[config.mk]
export PLATFORM = ihp-sg13g2
export DESIGN_NAME = zero_cross_period
export DESIGN_NICKNAME = d
export VERILOG_FILES = /design/src/rtl/zero_cross_period.sv
export SDC_FILE = /design/constraint.sdc
export NUM_CORES = 1
export LEC_CHECK = 0
export BUFFER_PORTS_ARGS = -buffer_cell sg13g2_buf_2
export CAP_MARGIN = 0
export CORE_AREA = 20 20 113 116
export CTS_CLUSTER_DIAMETER = 40
export DETAILED_ROUTE_END_ITERATION = 8
export DIE_AREA = 0 0 133 136
export PLACE_DENSITY = 0.83
export SLEW_MARGIN = 5
export SYNTH_ARGS = -nofsm -noshare
export SYNTH_HDL_FRONTEND = slang
export SYNTH_SLANG_ARGS = --single-unit
[constraint.sdc]
create_clock -name clk -period 1.2 [get_ports clk]
set_input_delay 0.06 -clock clk [delete_from_list [all_inputs] [get_ports clk]]
set_output_delay 0.06 -clock clk [all_outputs]
set_load 0.01 [all_outputs]
[src/rtl/zero_cross_period.sv]
// zero_cross_period: hysteretic zero-crossing detector with lockout and fall-to-fall period measurement
//   clk, rst (async active-low)  | sample_en qualifies Vin (signed M-bit sample)
//   polarity: decided sign; rise_pulse/fall_pulse: one-cycle accepted crossing strobes
//   period/period_valid: samples between the last two falls; period_ovf: sticky counter saturation
//   Macro ZC_PERIOD_AVG_EN: period reports the mean of the last 4 measurements instead
module zero_cross_period #(
  parameter int M       = 14,
  parameter int HYST    = 64,
  parameter int CW      = 16,
  parameter int LOCKOUT = 8
) (
  input  logic                clk,
  input  logic                rst,
  input  logic                sample_en,
  input  logic signed [M-1:0] Vin,
  output logic                polarity,
  output logic                rise_pulse,
  output logic                fall_pulse,
  output logic [CW-1:0]       period,
  output logic                period_valid,
  output logic                period_ovf
);
  localparam int LW = $clog2(LOCKOUT + 1);
  localparam logic signed [M-1:0] HI_T = M'(HYST);
  localparam logic signed [M-1:0] LO_T = -HI_T;
  localparam logic [CW-1:0] MAX = '1;
  localparam logic [LW-1:0] LK = LW'(LOCKOUT);
  typedef enum logic [1:0] {INIT, POS, NEG} state_t;
  state_t state_q, state_d;
  logic [LW-1:0] lock_q, lock_d;
  logic [CW-1:0] per_q, per_d, period_q, period_d, meas;
  logic armed_q, armed_d, ovf_q, ovf_d, polarity_q, rise_q, fall_q, valid_q, valid_d;
  logic hi, lo, open, rise, fall, take;
`ifdef ZC_PERIOD_AVG_EN
  logic [CW-1:0] h0_q, h0_d, h1_q, h1_d, h2_q, h2_d;
  logic [1:0] cnt_q, cnt_d;
  logic [CW+1:0] sum;
`endif
  always_comb begin
    hi = Vin > HI_T;
    lo = Vin < LO_T;
    open = lock_q >= LK;
    rise = sample_en && state_q == NEG && hi && open;
    fall = sample_en && state_q == POS && lo && open;
    // the crossing sample itself is the first sample of the new period
    meas = (per_q == MAX) ? MAX : per_q + 1'b1;
    state_d = !sample_en ? state_q : rise ? POS : fall ? NEG :
              (state_q == INIT && hi) ? POS : (state_q == INIT && lo) ? NEG : state_q;
    lock_d = !sample_en ? lock_q : (rise || fall) ? '0 : (lock_q == LK) ? lock_q : lock_q + 1'b1;
    per_d = !sample_en ? per_q : fall ? '0 : meas;
    armed_d = armed_q | fall;
    ovf_d = ovf_q | (sample_en && per_q == MAX);
    take = fall && armed_q;
`ifdef ZC_PERIOD_AVG_EN
    h0_d = take ? meas : h0_q;
    h1_d = take ? h0_q : h1_q;
    h2_d = take ? h1_q : h2_q;
    cnt_d = (take && cnt_q != 2'd3) ? cnt_q + 2'd1 : cnt_q;
    sum = {2'b0, meas} + {2'b0, h0_q} + {2'b0, h1_q} + {2'b0, h2_q};
    // window is full only once three earlier measurements are held
    valid_d = take && cnt_q == 2'd3;
    period_d = valid_d ? sum[CW+1:2] : period_q;
`else
    valid_d = take;
    period_d = take ? meas : period_q;
`endif
  end
  always_ff @(posedge clk or negedge rst) begin
    if (!rst) begin
      state_q    <= INIT;
      lock_q     <= '0;
      per_q      <= '0;
      period_q   <= '0;
      armed_q    <= 1'b0;
      ovf_q      <= 1'b0;
      polarity_q <= 1'b0;
      rise_q     <= 1'b0;
      fall_q     <= 1'b0;
      valid_q    <= 1'b0;
`ifdef ZC_PERIOD_AVG_EN
      h0_q  <= '0;
      h1_q  <= '0;
      h2_q  <= '0;
      cnt_q <= '0;
`endif
    end else begin
      state_q    <= state_d;
      lock_q     <= lock_d;
      per_q      <= per_d;
      period_q   <= period_d;
      armed_q    <= armed_d;
      ovf_q      <= ovf_d;
      polarity_q <= state_d == POS;
      rise_q     <= rise;
      fall_q     <= fall;
      valid_q    <= valid_d;
`ifdef ZC_PERIOD_AVG_EN
      h0_q  <= h0_d;
      h1_q  <= h1_d;
      h2_q  <= h2_d;
      cnt_q <= cnt_d;
`endif
    end
  end
  assign polarity     = polarity_q;
  assign rise_pulse   = rise_q;
  assign fall_pulse   = fall_q;
  assign period       = period_q;
  assign period_valid = valid_q;
  assign period_ovf   = ovf_q;
endmodule

==> results_dict.tcl, run 1 <==
set metrics [dict create \
    path_class "register to register" \
    synth.avg_cell_area_sq_um 17.06 \
    initial_core_util 0.5076 \
    hpwl_mm 6.012 \
    yosysTopAreaCellShare 0.5053 \
    dpl_cell_area_sq_um 4763 \
    layout_setup_ws_ns 0.009262 \
    cp.arrival_ns 1.28 \
    antenna_found_initial 0 \
    antenna_left 0 \
    io_pins 38 \
    cp-start-kind "register" \
    die_y_um 136 \
    area_growth_pct 17.57 \
    cp.required_ns 1.29 \
    cts_tree "built" \
    synth.most_common_cell "dfrbpq_1" \
    drv_fanout 0 \
    port_buffers 37 \
    die_w_um 133 \
    vdd_ir_drop_max_uv 5136 \
    yosys.area_share.simple 0.1599 \
    hp-class "primary input to register" \
    yosys_most_used_dff "dfrbpq_1" \
    maxCapViolCount 0 \
    hold_viol_final 0 \
    synthMuxAreaShare 0.004254 \
    fp.dieArea_sq_um 18090 \
    grt.total_usage 0.06104 \
    core-area_sq_um 8404 \
    grt_max_degree 9 \
    synth_comb_area_leader "compound AO/OA/AOI/OAI gates" \
    fin_cells 334 \
    h-tree-depth 3 \
    period_share 0.9923 \
    fp-row-count 24 \
    setup_viol 0 \
    hold_slack_ns 0.05406 \
    clockBufferDepth 2 \
    synth.area.top_cells "dfrbpq_1, a21o_1, a21oi_1" \
    grt_pass1_vias 1994 \
    drc 0 \
    clkTransAtPathRegs_ns 0.05 \
    synth.ff_latch_count 44 \
    antennaDiodeCount 0 \
    cts_buffers 9 \
    drive_gt1_frac 0.2216 \
    seq_area_frac_synth 0.5053 \
    utilization 0.5967 \
    place_congestion 0.4715 \
    clock-root-buffer "buf_4" \
    clock_sinks 44 \
    finClkSkew_ns 0.005683 \
    end_kind "register" \
    ys_warn_count 1 \
    cts_hold_buf 0 \
    wire_per_inst_um 23.64 \
    setup_tns_ns 0 \
    design_area_sq_um 5015 \
    period_minus_slack_ns 1.191 \
    grt_pass1_wl_mm 12.25 \
    ys_top_cells_by_count "dfrbpq_1, a21oi_1, o21ai_1, inv_1, a21o_1" \
    placedCellCount 316 \
    synth_cell_types 30 \
    fmax_ghz 0.8398 \
    vias_per_cell 6.156 \
    status "finished, final reports clean" \
    power_mw 3.848 \
    num_tap_cells 0 \
    worstMarginPinSlew_ns 0.4796 \
    netlist_instances 250 \
    clock_latency_ns 0.23 \
    syn_area_sq_um 4266 \
    drt_iter0_drc 184 \
    syn-num-nets 267 \
    critPathMaxFanout 6 \
    grt-ovfl-total 0 \
    rsz0062_at_grt "true" \
    drt_wl_total_mm 7.895 \
    drv_slew 0 \
    p_leak_nw 238.5 \
    first_pass_iters 4 \
    synth_compound_gate_area_share 0.2075 \
    via_count 2056 \
    yosysTopAreaCell "dfrbpq_1" \
    max-slew-margin-rel 0.8087 \
    powerDensity_nw_per_um2 767.4 \
    nets 349 \
    place_ws_ns -0.01037 \
    synth-xor-area-share 0.04424 \
]
==> layout by cell type (no fill, tap or decap), types with 2 or more instances in the layout <==
| master | count |
|---|---|
| dfrbpq_1 | 44 |
| buf_2 | 43 |
| buf_1 | 39 |
| inv_1 | 25 |
| o21ai_1 | 23 |
| a21oi_1 | 22 |
| a21o_1 | 20 |
| nor2_1 | 14 |
| nand2_1 | 11 |
| a21oi_2 | 11 |
| buf_4 | 11 |
| nor3_1 | 7 |
| xor2_1 | 7 |
| nand3_1 | 7 |
| xnor2_1 | 6 |
| and4_1 | 5 |
| a22oi_1 | 5 |
| nand2b_1 | 5 |
| nor4_1 | 4 |
| nand4_1 | 4 |
| buf_8 | 4 |
| and3_1 | 3 |
| nand3b_1 | 2 |
| nor2b_1 | 2 |
| and2_2 | 2 |
| and2_1 | 2 |
==> final timing paths <==
path	slack, ns	cells past startpoint	endpoint	start
setup / recovery	0.009	6	period[11]	per_q[13]
hold / removal	0.05	2	period_ovf	sample_en
setup reg to reg	0.009	6	period[11]	per_q[13]
hold reg to reg	0.28	2	period[13]	period[13]
max in group asynchronous	0.70	3	period[9]	rst
min in group asynchronous	0.07	1	fall_pulse	rst
==> state kept, by name, indices dropped and copies added (netlist names) <==
| register | count |
|---|---|
| per_q | 16 |
| period | 16 |
| lock_q | 4 |
| state_q | 2 |
| armed_q | 1 |
| fall_pulse | 1 |
| period_ovf | 1 |
| period_valid | 1 |
| polarity | 1 |
| rise_pulse | 1 |
==> final cells by class <==
class | instances | area, sq um
clock buffer | 9 | 130.6
clock inverter | 4 | 21.77
fill | 448 | 3389
inverter | 21 | 114.3
multi-input combinational | 168 | 1796
sequential | 44 | 2156
timing repair buffer | 88 | 796.5
==> cells by family (layout without fill, tap and decap cells) <==
logic type                Yosys count  after routing
buffers and inverters              38            122
muxes                               1              1
AOI/OAI and AO/OA                  82             82
and+or+nand+nor                    72             72
DFF                                44             44
xor gates and xnor gates           13             13
==> repair_timing <==
action,4_1_cts,5_1_grt
pin swaps,2,4
setup buffers,0,5
resized for setup,4,9
setup endpoints to repair,13,24
cloned,0,0
==> worst max-delay path: stages (launching register included) <==
cell and delay, ns:
dfrbpq_1 0.21, and4_1 0.21, buf_1 0.15, inv_1 0.08
nor4_1 0.19, nor2_1 0.12, a22oi_1 0.10
==> report_power, final <==
group	internal (mW)	switching [mW]	total (mW)
clock	0.286	0.321	0.607
combinational	0.352	0.354	0.706
sequential	2.42	0.114	2.54
==> per-layer routing <==
metal   vias to the layer above  wire length [um]  part of all wire  global-route usage
Metal3                       62              3098              0.39             0.08366
Metal2                      923              4450              0.56              0.1736
Metal1                     1071                 -                 -                   -
Metal4                        0               345             0.044                   0
Metal5                        -                 0                 0                   0
Power figures use the tool's default switching activity.
==> run 2: changes to the inputs <==
--- a/config.mk
+++ b/config.mk
@@ -7,11 +7,11 @@
 export LEC_CHECK = 0
 export BUFFER_PORTS_ARGS = -buffer_cell sg13g2_buf_2
 export CAP_MARGIN = 0
-export CORE_AREA = 20 20 113 116
+export CORE_AREA = 20 20 132 135
 export CTS_CLUSTER_DIAMETER = 40
 export DETAILED_ROUTE_END_ITERATION = 8
-export DIE_AREA = 0 0 133 136
-export PLACE_DENSITY = 0.83
+export DIE_AREA = 0 0 152 155
+export PLACE_DENSITY = 0.6
 export SLEW_MARGIN = 5
 export SYNTH_ARGS = -nofsm -noshare
 export SYNTH_HDL_FRONTEND = slang
==> constraint.sdc (replaced) <==
create_clock -name clk -period 1.1 [get_ports clk]
set_input_delay 0.055 -clock clk [delete_from_list [all_inputs] [get_ports clk]]
set_output_delay 0.055 -clock clk [all_outputs]
set_load 0.01 [all_outputs]
==> run 2 against run 1 <==
  * The run now ends with negative setup slack unresolved
  * Clock power grew 13%
  * Worst setup slack worse by 0.043 ns
  * Critical path type unchanged
  * Critical endpoint is now period[13]
  * Highest routed layer unchanged
  * Critical path depth grew 1
==> results_dict.tcl, run 2 (same netlist as run 1, synthesis figures left out) <==
set metrics [dict create \
    status "finished, violations left" \
    violations "negative setup slack" \
    drive_gt1_frac 0.2614 \
    r2r_start "per_q[2]" \
    fmax_ghz 0.8822 \
    clkPwrFrac 0.162 \
    fp.dieArea_sq_um 23560 \
    antennaDiodeCount 0 \
    drt_wl_total_mm 8.116 \
    cp_common_cell "and4_1" \
    hpwl_mm 6.037 \
    place_congestion 0.5023 \
    drv_slew 0 \
    via_count 2069 \
    setup_viol 13 \
    area_growth_pct 22.93 \
    die_w_um 152 \
    grt.total_usage 0.04851 \
    p_sw_mw 0.8909 \
    p_int_mw 3.357 \
    first_pass_iters 4 \
    vdd_ir_drop_max_uv 5993 \
    vias_per_cell 5.878 \
    io_pins 38 \
    h-tree-depth 3 \
    cts_buffers 9 \
    drt_iter0_drc 105 \
    grt_max_degree 9 \
    antenna_found_initial 0 \
    fillerInstances 790 \
    layout_common_cells "buf_2, buf_1, dfrbpq_1" \
    drv_fanout 0 \
    placedCellCount 328 \
    clkTransAtPathRegs_ns 0.05 \
    hold_slack_ns 0.06229 \
    die_y_um 155 \
    nets 367 \
    end_kind "register" \
    cpLargestDelayFamily "simple AND/OR/NAND/NOR gates" \
    period_share 1.030 \
    wire_per_inst_um 23.06 \
    hold_viol_final 0 \
    p_leak_nw 458.6 \
    maxCapViolCount 0 \
    cp.required_ns 1.20 \
    cp.arrival_ns 1.23 \
    port_buffers 37 \
    powerDensity_nw_per_um2 810.1 \
    initial_core_util 0.3479 \
    rsz0062_at_grt "true" \
    period_minus_slack_ns 1.134 \
    p_sw_frac 0.2097 \
    clock_latency_ns 0.23 \
    critPathMaxFanout 5 \
    worstMarginPinSlew_ns 0.4645 \
    crit_chain "and3_2 -> and4_1 -> buf_2 -> buf_8 -> and4_1 -> nor2_1 -> o21ai_1" \
    grt-ovfl-total 0 \
    drc 0 \
    cts_hold_buf 0 \
    crit_path_start "per_q[2]" \
    final_common_cell "buf_2" \
    multi_input_area_sq_um 1836 \
    cts_tree "built" \
    clock-root-buffer "buf_4" \
    clock_sinks 44 \
    grt_pass1_vias 2115 \
    num_tap_cells 0 \
    fin_cells 352 \
    critPathSlowestCell "dfrbpq_1" \
    max-slew-margin-rel 0.8148 \
    clockBufferDepth 2 \
    seqCellArea_sq_um 2157 \
    grt_pass1_wl_mm 12.88 \
    core-area_sq_um 12260 \
    power_frac_comb 0.187 \
    hp-class "primary input to async pin" \
    cp.buffers_inverters 2 \
    seq_power_share 0.652 \
    finClkSkew_ns 0.005568 \
    slowest_delay_ns 0.19 \
    fp-row-count 29 \
    path_class "register to register" \
    antenna_left 0 \
    cp-start-kind "register" \
    layout_setup_ws_ns -0.03353 \
]
## run 2: changes by cell type in the layout (fill, tap and decap cells not counted), sizes merged
cell,delta
buf,+18
## run 2: path summary, 6_finish.rpt
kind	cells after the start	slack, ns	endpoint
max in group asynchronous	3	0.64	period[5]
min	1	0.06	fall_pulse
min in group clk	3	0.07	lock_q[0]
max	7	-0.03	period[13]
min reg2reg	2	0.28	period[14]
max reg2reg	7	-0.03	period[13]
## run 2: layer usage
| layer | global-route usage | routed length, um |
|---|---|---|
| Metal3 | 0.07205 | 3353 |
| Metal4 | 0 | 58 |
| Metal2 | 0.1294 | 4705 |
| Metal5 | 0 | 0 |
## run 2: what timing repair did
action | CTS | global route
setup buffers | 7 | 5
pin swaps | 13 | 9
resized for setup | 9 | 16
setup endpoints to repair | 23 | 33
## run 2: worst register-to-register path: cells and delay by family (launching register included)
family | cells | stage delay (ns)
flip-flops | 1 | 0.19
AO/OA/AOI/OAI | 1 | 0.09
AND/OR/NAND/NOR | 4 | 0.52
buffers and inverters | 2 | 0.21
## run 2: power groups by stage
stage               sequential, mW  clock [mW]  combinational, mW
floorplan                     2.84           0              0.400
global placement              2.79           0              0.767
CTS                           2.77       0.704              0.788
detailed placement            2.80           0              0.772
global route                  2.80       0.767              0.883
finish                        2.77       0.687              0.792
## run 2: area by class of cell
cell class              count  area share
flip-flops and latches     44      0.4114
inverters                  21     0.02180
clock inverters             4    0.004152
repair buffers            106      0.1875
clock buffers               9     0.02491
multi-input cells         168      0.3502
## run 2: metrics by stage
stage | worst slack (ns) | setup TNS, ns | util | power, mW | instance area, sq um
floorplan | -0.02731 | -0.3251 | - | 3.241 | 4277
global placement | -0.05464 | -0.4281 | 0.3987 | 3.557 | 4888
detailed placement | -0.04803 | -0.3926 | 0.3987 | 3.572 | 4888
CTS | -0.02523 | -0.1907 | 0.4196 | 4.264 | 5144
global route | -0.08647 | -1.671 | 0.4277 | 4.447 | 5244
finish | -0.03353 | -0.2213 | 0.4277 | 4.248 | 5244
==> run 3: changes to the inputs <==
--- a/config.mk
+++ b/config.mk
@@ -7,11 +7,11 @@
 export LEC_CHECK = 0
 export BUFFER_PORTS_ARGS = -buffer_cell sg13g2_buf_2
 export CAP_MARGIN = 0
-export CORE_AREA = 20 20 132 135
+export CORE_AREA = 20 20 114 117
 export CTS_CLUSTER_DIAMETER = 40
 export DETAILED_ROUTE_END_ITERATION = 8
-export DIE_AREA = 0 0 152 155
-export PLACE_DENSITY = 0.6
+export DIE_AREA = 0 0 134 137
+export PLACE_DENSITY = 0.78
 export SLEW_MARGIN = 5
 export SYNTH_ARGS = -nofsm -noshare
 export SYNTH_HDL_FRONTEND = slang
==> run 3 against run 2 <==
  * The run still ends with negative setup slack unresolved
  * Final cell count decreased by 2.3%
  * Non-clock buffer count is 8 lower
  * Die area shrank 22%
  * Critical path depth stayed put
  * Sequential power about the same
  * Register-to-register slack got worse by 0.05 ns
  * Critical path type unchanged
  * Critical endpoint is now per_q[4]
==> results_dict.tcl, run 3 (same netlist as run 1, synthesis figures left out) <==
set metrics [dict create \
    area_growth_pct 23.86 \
    h-tree-depth 3 \
    clock_sinks 44 \
    max-slew-margin-rel 0.8960 \
    core-area_sq_um 8491 \
    cts_tree "built" \
    antenna_found_initial 0 \
    antenna_left 0 \
    grt_pass1_vias 2107 \
    worstMarginPinSlew_ns 0.2608 \
    layout_setup_ws_ns -0.08472 \
    drv_fanout 0 \
    port_buffers 37 \
    slowest_delay_ns 0.19 \
    vdd_ir_drop_max_uv 8049 \
    drt_wl_total_mm 8.319 \
    clockBufferDepth 2 \
    io_pins 38 \
    critPathSlowestCell "dfrbpq_1" \
    period_minus_slack_ns 1.185 \
    first_pass_iters 4 \
    seqCellArea_sq_um 2159 \
    finClkSkew_ns 0.008574 \
    cp-start-kind "register" \
    clock-root-buffer "buf_4" \
    drc 0 \
    drv_slew 0 \
    rsz0062_at_grt "true" \
    initial_core_util 0.5024 \
    cp.arrival_ns 1.29 \
    fmax_ghz 0.8441 \
    place_congestion 0.4771 \
    via_count 2072 \
    drive_gt1_frac 0.2965 \
    critPathMaxFanout 5 \
    crit_chain "and3_2 -> and4_1 -> nand4_1 -> buf_4 -> buf_8 -> a21o_1 -> a21oi_2" \
    powerDensity_nw_per_um2 805.7 \
    grt_max_degree 9 \
    path_class "register to register" \
    vias_per_cell 6.023 \
    cp.buffers_inverters 2 \
    wire_per_inst_um 24.18 \
    clock_latency_ns 0.23 \
    die_w_um 134 \
    antennaDiodeCount 0 \
    num_tap_cells 0 \
    maxCapViolCount 0 \
    setup_viol 23 \
    drt_iter0_drc 166 \
    multi_input_area_sq_um 1872 \
    place_ws_ns -0.06637 \
    hpwl_mm 6.166 \
    fp-row-count 24 \
    final_common_cell "buf_2" \
    utilization 0.6222 \
    end_kind "register" \
    grt-ovfl-total 0 \
    violations "negative setup slack" \
    die_y_um 137 \
    status "finished, violations left" \
    cp.required_ns 1.21 \
    cpLargestDelayFamily "simple AND/OR/NAND/NOR gates" \
    hp-class "primary input to register" \
    period_share 1.077 \
    cts_hold_buf 0 \
    nets 359 \
    grt_pass1_wl_mm 12.88 \
    fillerInstances 435 \
    grt.total_usage 0.06281 \
    layout_common_cells "buf_2, dfrbpq_1, buf_1" \
    clkTransAtPathRegs_ns 0.05 \
    p_leak_nw 235.2 \
    cts_buffers 9 \
    hold_viol_final 0 \
    fp.dieArea_sq_um 18360 \
]
[run 3: area by class of cell]
type,count,area share
clock buffers,9,0.02473
clock inverters,4,0.004121
inverters,21,0.02163
multi-input cells,168,0.3544
flip-flops and latches,44,0.4087
repair buffers,98,0.1865
[run 3: timing repair]
item                                    4_1_cts  5_1_grt
gates resized for setup                      16       21
setup buffers                                 2        6
pin swaps                                     8        8
endpoints found under the setup margin       25       39
[run 3: worst paths after layout]
path                            start         end  slack, ns  cells after the start
max in group asynchronous         rst    polarity       0.67                      3
min in group asynchronous         rst    per_q[6]       0.08                      1
min                         sample_en   lock_q[0]       0.05                      3
max                          per_q[2]    per_q[4]      -0.08                      7
max reg2reg                  per_q[2]    per_q[4]      -0.08                      7
min reg2reg                period[13]  period[13]       0.29                      2
[run 3: power breakdown]
group / switching (mW) / internal, mW
clock network: 0.354 / 0.311
registers: 0.132 / 2.65
logic: 0.407 / 0.404
[run 3: through the flow]
| step | power [mW] | hold slack (ns) | cell area [sq um] | setup TNS (ns) | std cells |
|---|---|---|---|---|---|
| after detailed placement | 3.577 | 0.2813 | 4897 | -0.4385 | 324 |
| after global placement | 3.540 | 0.2717 | 4897 | -0.03098 | 324 |
| after floorplan | 3.241 | 0.1520 | 4277 | -0.3251 | 250 |
| after global routing | 4.445 | 0.05887 | 5284 | -1.933 | 344 |
| after CTS | 4.258 | 0.03945 | 5124 | -0.1128 | 339 |
| final | 4.257 | 0.05464 | 5284 | -0.6114 | 344 |
[run 3: worst register-to-register path, stage by stage, from the launching register on]
cell and delay (ns):
dfrbpq_1 0.19, and3_2 0.15, and4_1 0.18, nand4_1 0.13, buf_4 0.14, buf_8 0.08, a21o_1 0.12, a21oi_2 0.07
[run 3: per-layer routing]
metal | track usage | routed length, um
Metal5 | 0 | 0
Metal4 | 0 | 255
Metal3 | 0.08993 | 3241
Metal2 | 0.1702 | 4822
